<file path="src/rtl/smi_tx_assembler_pkg.sv">
// Shared definitions for the SMI TX assembler.
//   asm_state_e : assembler FSM states
//   I_SYNC      : required byte[7:6] of the first (I) byte of a word
//   Q_SYNC      : required byte[7:6] of the third (Q) byte of a word
//   CNT_W       : width of the statistics counters
//   sat_inc     : saturating counter increment
package smi_tx_assembler_pkg;

    typedef enum logic [2:0] {
        StIdle,
        StHunt,
        StB0,
        StB1,
        StB2,
        StB3
    } asm_state_e;

    localparam logic [1:0] I_SYNC = 2'b10;
    localparam logic [1:0] Q_SYNC = 2'b01;
    localparam int unsigned CNT_W = 16;

    function automatic logic [CNT_W-1:0] sat_inc(input logic [CNT_W-1:0] v);
        return (v == '1) ? v : v + CNT_W'(1);
    endfunction

endpackage

</file>
<file path="src/rtl/smi_tx_assembler_strobe_sync.sv">
// Two-flop synchroniser for the asynchronous SMI write strobe, address and
// data, followed by a registered rising-edge detector on the strobe.
//   i_clk, i_reset : system clock, synchronous active-high reset
//   i_swe          : raw SMI write strobe
//   i_a, i_data    : raw SMI address and data
//   o_byte_evt     : one-cycle pulse per synchronised strobe rising edge
//   o_addr, o_byte : address and data from the same synchronised stage
module smi_tx_assembler_strobe_sync (
    input  logic       i_clk,
    input  logic       i_reset,
    input  logic       i_swe,
    input  logic [2:0] i_a,
    input  logic [7:0] i_data,
    output logic       o_byte_evt,
    output logic [2:0] o_addr,
    output logic [7:0] o_byte
);

    // swe_q[1] is the synchronised strobe, swe_q[2] its previous value
    logic [2:0]      swe_q, swe_d;
    logic [1:0][2:0] a_q, a_d;
    logic [1:0][7:0] data_q, data_d;
    logic            evt_q, evt_d;
    logic [2:0]      addr_q, addr_d;
    logic [7:0]      byte_q, byte_d;

    always_comb begin
        swe_d  = {swe_q[1:0], i_swe};
        a_d    = {a_q[0], i_a};
        data_d = {data_q[0], i_data};
        evt_d  = swe_q[1] & ~swe_q[2];
        addr_d = a_q[1];
        byte_d = data_q[1];
    end

    always_ff @(posedge i_clk) begin
        if (i_reset) begin
            swe_q  <= '0;
            a_q    <= '0;
            data_q <= '0;
            evt_q  <= 1'b0;
            addr_q <= '0;
            byte_q <= '0;
        end else begin
            swe_q  <= swe_d;
            a_q    <= a_d;
            data_q <= data_d;
            evt_q  <= evt_d;
            addr_q <= addr_d;
            byte_q <= byte_d;
        end
    end

    assign o_byte_evt = evt_q;
    assign o_addr     = addr_q;
    assign o_byte     = byte_q;

endmodule

</file>
<file path="src/rtl/smi_tx_assembler.sv">
// Packs bytes written by the host over SMI into 32-bit I/Q words
// {b0,b1,b2,b3} for the TX FIFO, enforcing I sync on b0 and Q sync on b2,
// and requests more data (DREQ) while the FIFO fill level is low.
//   i_sys_clk, i_reset        : system clock, synchronous active-high reset
//   i_trx_state_tx            : 1 = TX mode, 0 = idle and discard
//   i_smi_a/_swe_srw/_data_in : raw asynchronous SMI write interface
//   i_fifo_full, i_fifo_level : TX FIFO status
//   o_fifo_push, o_fifo_data  : one-cycle push strobe and assembled word
//   o_smi_dreq                : registered data request
//   o_overflow_cnt            : words dropped because the FIFO was full
//   o_sync_err_cnt            : sync failures
// Build option: define SMI_TX_ASM_STATS_EN to build the two counters;
// otherwise they read as zero.
module smi_tx_assembler
    import smi_tx_assembler_pkg::*;
#(
    parameter logic [2:0]  ADDR_TX        = 3'b000,
    parameter int unsigned DREQ_LOW_WATER = 500,
    parameter int unsigned LEVEL_W        = 10
) (
    input  logic               i_sys_clk,
    input  logic               i_reset,
    input  logic               i_trx_state_tx,
    input  logic [2:0]         i_smi_a,
    input  logic               i_smi_swe_srw,
    input  logic [7:0]         i_smi_data_in,
    input  logic               i_fifo_full,
    input  logic [LEVEL_W-1:0] i_fifo_level,
    output logic               o_fifo_push,
    output logic [31:0]        o_fifo_data,
    output logic               o_smi_dreq,
    output logic [CNT_W-1:0]   o_overflow_cnt,
    output logic [CNT_W-1:0]   o_sync_err_cnt
);

    logic       byte_evt_raw;
    logic [2:0] byte_addr;
    logic [7:0] byte_val;
    logic       evt;

    smi_tx_assembler_strobe_sync u_sync (
        .i_clk      (i_sys_clk),
        .i_reset    (i_reset),
        .i_swe      (i_smi_swe_srw),
        .i_a        (i_smi_a),
        .i_data     (i_smi_data_in),
        .o_byte_evt (byte_evt_raw),
        .o_addr     (byte_addr),
        .o_byte     (byte_val)
    );

    assign evt = byte_evt_raw & (byte_addr == ADDR_TX);

    asm_state_e  state_q, state_d;
    logic [7:0]  b0_q, b0_d, b1_q, b1_d, b2_q, b2_d;
    logic [31:0] fifo_data_q, fifo_data_d;
    logic        push_q, push_d;
    logic        dreq_q, dreq_d;
    logic        sync_inc, ovf_inc;

    always_comb begin
        state_d     = state_q;
        b0_d        = b0_q;
        b1_d        = b1_q;
        b2_d        = b2_q;
        fifo_data_d = fifo_data_q;
        push_d      = 1'b0;
        sync_inc    = 1'b0;
        ovf_inc     = 1'b0;
        dreq_d      = i_trx_state_tx & (32'(i_fifo_level) < DREQ_LOW_WATER);

        if (!i_trx_state_tx) begin
            // Leaving TX mode discards the partial word and any edge seen now
            state_d = StIdle;
            b0_d    = '0;
            b1_d    = '0;
            b2_d    = '0;
        end else begin
            unique case (state_q)
                StIdle: state_d = StHunt;
                StHunt, StB0: begin
                    if (evt) begin
                        if (byte_val[7:6] == I_SYNC) begin
                            b0_d    = byte_val;
                            state_d = StB1;
                        end else begin
                            sync_inc = 1'b1;
                            state_d  = StHunt;
                        end
                    end
                end
                StB1: begin
                    if (evt) begin
                        b1_d    = byte_val;
                        state_d = StB2;
                    end
                end
                StB2: begin
                    if (evt) begin
                        if (byte_val[7:6] == Q_SYNC) begin
                            b2_d    = byte_val;
                            state_d = StB3;
                        end else begin
                            sync_inc = 1'b1;
                            b0_d     = '0;
                            b1_d     = '0;
                            state_d  = StHunt;
                        end
                    end
                end
                StB3: begin
                    if (evt) begin
                        // A dropped word still advances, so word alignment holds
                        if (i_fifo_full) begin
                            ovf_inc = 1'b1;
                        end else begin
                            push_d      = 1'b1;
                            fifo_data_d = {b0_q, b1_q, b2_q, byte_val};
                        end
                        state_d = StB0;
                    end
                end
                default: state_d = StIdle;
            endcase
        end
    end

    always_ff @(posedge i_sys_clk) begin
        if (i_reset) begin
            state_q     <= StIdle;
            b0_q        <= '0;
            b1_q        <= '0;
            b2_q        <= '0;
            fifo_data_q <= '0;
            push_q      <= 1'b0;
            dreq_q      <= 1'b0;
        end else begin
            state_q     <= state_d;
            b0_q        <= b0_d;
            b1_q        <= b1_d;
            b2_q        <= b2_d;
            fifo_data_q <= fifo_data_d;
            push_q      <= push_d;
            dreq_q      <= dreq_d;
        end
    end

    assign o_fifo_push = push_q;
    assign o_fifo_data = fifo_data_q;
    assign o_smi_dreq  = dreq_q;

`ifdef SMI_TX_ASM_STATS_EN
    logic [CNT_W-1:0] ovf_cnt_q, ovf_cnt_d;
    logic [CNT_W-1:0] sync_cnt_q, sync_cnt_d;

    always_comb begin
        ovf_cnt_d  = ovf_inc ? sat_inc(ovf_cnt_q) : ovf_cnt_q;
        sync_cnt_d = sync_inc ? sat_inc(sync_cnt_q) : sync_cnt_q;
    end

    always_ff @(posedge i_sys_clk) begin
        if (i_reset) begin
            ovf_cnt_q  <= '0;
            sync_cnt_q <= '0;
        end else begin
            ovf_cnt_q  <= ovf_cnt_d;
            sync_cnt_q <= sync_cnt_d;
        end
    end

    assign o_overflow_cnt = ovf_cnt_q;
    assign o_sync_err_cnt = sync_cnt_q;
`else
    logic unused_stats;
    assign unused_stats   = sync_inc ^ ovf_inc;
    assign o_overflow_cnt = '0;
    assign o_sync_err_cnt = '0;
`endif

endmodule

</file>
<file path="config.mk">
export PLATFORM = ihp-sg13g2
export DESIGN_NAME = smi_tx_assembler
export DESIGN_NICKNAME = d
export VERILOG_FILES = /design/src/rtl/smi_tx_assembler_pkg.sv /design/src/rtl/smi_tx_assembler_strobe_sync.sv /design/src/rtl/smi_tx_assembler.sv
export SDC_FILE = /design/constraint.sdc
export NUM_CORES = 1
export LEC_CHECK = 0
export BUFFER_PORTS_ARGS = -buffer_cell sg13g2_buf_4
export CAP_MARGIN = 20
export CELL_PAD_IN_SITES_DETAIL_PLACEMENT = 0
export CELL_PAD_IN_SITES_GLOBAL_PLACEMENT = 2
export CORE_AREA = 18 18 159 162
export CTS_CLUSTER_DIAMETER = 80
export DETAILED_ROUTE_END_ITERATION = 8
export DIE_AREA = 0 0 177 180
export PLACE_DENSITY = 0.95
export RECOVER_POWER = 100
export SLEW_MARGIN = 20
export SYNTH_ARGS = -nofsm -noshare
export SYNTH_HDL_FRONTEND = slang
export SYNTH_SLANG_ARGS = --single-unit
export TNS_END_PERCENT = 1
</file>
<file path="constraint.sdc">
create_clock -name i_sys_clk -period 2.6 [get_ports i_sys_clk]
set_input_delay 0.52 -clock i_sys_clk [delete_from_list [all_inputs] [get_ports i_sys_clk]]
set_output_delay 0.52 -clock i_sys_clk [all_outputs]
set_load 0.01 [all_outputs]
</file>
==> impl_metrics.ini <==
[drt]
drtIter0Drc = 100
vias = 2728
drc = 0
wl_per_cell_um = 21.0
antenna_left = 0
drt_wl_total_mm = 12.2
drt_pass1_iterations = 4
viasPerCell = 4.70

[layout]
final_layout_size_suffix_gt1_share_pct = 15.7
final_cells = 581
post-route-util_pct = 50.3
final_nets = 595
area_delta_synth_final_pct = 26.6
n_antenna_cell = 0
fin_area_um2 = 9900
final_cell_mix = 98 x dfrbpq_1, 98 x tiehi, 45 x nand2_1

[placement]
port-buffer-count = 57
dpl_cell_area_um2 = 9210
place_congestion = 0.522
dp_hpwl_mm = 9.47
dp.cells = 550

[logic_synthesis]
syn_area_per_cell_um2 = 19.9
syn_area_um2 = 7820
yosysWarningCount = 1
synth_ff_type = dfrbpq_1
yosysSeqAreaShare_pct = 61.4
ys_seq_elements = 98
syn_inst = 392
synth_cell_types = 30

[die]
core_um2 = 19700
initial_core_util_pct = 39.8
io_pins = 92
die_h_um = 180
floorplan.rows = 37
die_w_um = 177
taps = 0
dieArea_um2 = 31900

[worst_setup_path]
r2r_end = o_fifo_data[2]
cp-startpoint = u_sync.o_byte_evt
worst_ep_arrival_time_ns = 1.68
crit_required_ns = 2.76
ff2ff_setup_slack_ns = 1.08
rr_startpoint = u_sync.o_byte_evt
path_max_fanout = 8
reg2regPathDepth = 7
critical_path_class = reg -> reg
endpoint_kind = register
critPathLaunchType = register

[sta]
worst-slew-pin-transition_ns = 0.606
slew_violations = 0
slew_headroom_pct = 75.8
setup_viol = 0
grt_setup_unrepaired = no
period_share_pct = 58.4
final.setup.tns_ns = 0
fmax_mhz = 659
fin_skew_ns = 0.00351
min_period_ns = 1.52
drv_fanout = 1
hold_viol = 0

[power]
power_density_nw_per_um2 = 358
power.leakage_nw = 658
p_total_w = 0.00355
peakVddDrop_mv = 10.2

[global_routing]
grt_max_degree = 17
grt_use_total_pct = 5.51
grt-ovfl-total = 0
first_global_vias = 2961
grt_pass1_wl_mm = 19.8
antenna_found_initial = 0

[outcome]
violations = max-fanout violations
status = complete, but fails checks

[cts]
cts_hold_buf = 0
postCtsResizedCells = 0
cts_buffer_depth = 2
cts_root_buffer = buf_8
cts-buffers-inserted = 17
cts_tree = built
htreeDepth = 4
clkTransAtPathRegs_ns = 0.03
clk_latency_ns = 0.29
cts_sinks = 98
cts_setup_buffers = 0

[worst_hold_path]
min_path_cells = 1
hp-class = reg -> reg
worstHoldStart = u_sync.swe_q[2]
hold_path_end = u_sync.o_byte_evt

[run]
maxCapViolations = 0
==> sequential cells by signal, indices dropped and copies added, names as in the netlist, 3 cells and up <==
signal and count:
u_sync.a_d 3, u_sync.byte_d 8, b1_q 8, b2_q 8
u_sync.swe_q 3, u_sync.addr_d 3, u_sync.o_byte 8, u_sync.o_addr 3
o_fifo_data 32, state_q 3, u_sync.data_d 8, b0_q 8
==> layer usage <==
metal	vias up	wire, µm	global-route usage [%]
Metal5	-	0	0
Metal4	0	71	0.0828
Metal3	16	4690	7.87
Metal2	1161	7420	14.8
Metal1	1551	-	-
==> Yosys cell counts (2+ instances only) <==
master	number	area share (%)
buf_2	6	0.70
nand4_1	3	0.42
nor3_1	4	0.46
buf_16	3	1.7
buf_1	41	3.8
a21oi_1	6	0.70
nor2_1	4	0.37
nand2_2	31	4.3
nor2b_1	40	4.6
o21ai_1	12	1.4
dfrbpq_1	98	61
or2_1	2	0.23
xnor2_1	2	0.37
and2_1	20	2.3
nand3_1	8	0.93
mux2_1	13	3.0
inv_1	5	0.35
and3_1	2	0.32
nand2b_1	4	0.46
nand3b_1	3	0.49
nand2_1	44	4.1
buf_4	4	0.74
a21oi_2	30	5.6
==> worst max-delay path, stage by stage (launching register included) <==
cell and delay [ns]:
dfrbpq_1 0.18, inv_2 0.02, nor4_1 0.21, and4_1 0.33, buf_1 0.21, buf_1 0.26, nand2_2 0.09, a21oi_1 0.08
==> through the flow <==
| step | setup slack [ns] | hold slack [ns] |
|---|---|---|
| 4_1_cts | 1.09 | 0.234 |
| 5_1_grt | 0.899 | 0.242 |
| 3_5_place_dp | 0.777 | 0.222 |
| 3_3_place_gp | 0.789 | 0.220 |
| 6_report | 1.08 | 0.229 |
| 2_1_floorplan | 1.23 | 0.214 |
==> cells by family (layout without fill, tap and decap cells) <==
family / after synthesis / after routing / share of synthesized area (%)
and+or+nand+nor: 168 / 168 / 19.7
DFF: 98 / 98 / 61.4
buffers and inverters: 61 / 122 / 7.73
AOI/OAI and AO/OA: 48 / 48 / 7.66
muxes: 13 / 13 / 3.02
other: 2 / 130 / 0.186
xor gates and xnor gates: 2 / 2 / 0.371
==> report_power, final <==
group / switching [W] / total (W) / internal [W]
Combinational: 0.0000562 / 0.0000914 / 0.0000351
Sequential: 0.00000647 / 0.00207 / 0.00207
Clock: 0.000446 / 0.00138 / 0.000936
Total: 0.000509 / 0.00355 / 0.00304
==> worst max-delay path by stage <==
| stage | endpoint | slack (ns) | cells past startpoint |
|---|---|---|---|
| after floorplan | b0_q[2] | 1.23 | 6 |
| after global placement | o_fifo_data[1] | 0.79 | 6 |
| after detailed placement | o_fifo_data[8] | 0.78 | 7 |
| after CTS | o_fifo_data[8] | 1.09 | 7 |
| after global routing | o_fifo_data[1] | 0.90 | 6 |
| final | o_fifo_data[2] | 1.08 | 7 |
==> final cells by class <==
cell class              count  area, µm²
fillers                  1126       9770
flip-flops and latches     98       4800
multi-input cells         231       2330
repair buffers             85        967
tie cells                 130        943
clock buffers              17        749
clock inverters            14       76.2
inverters                   6       34.5
No activity file was read; power rests on OpenSTA's default activity.
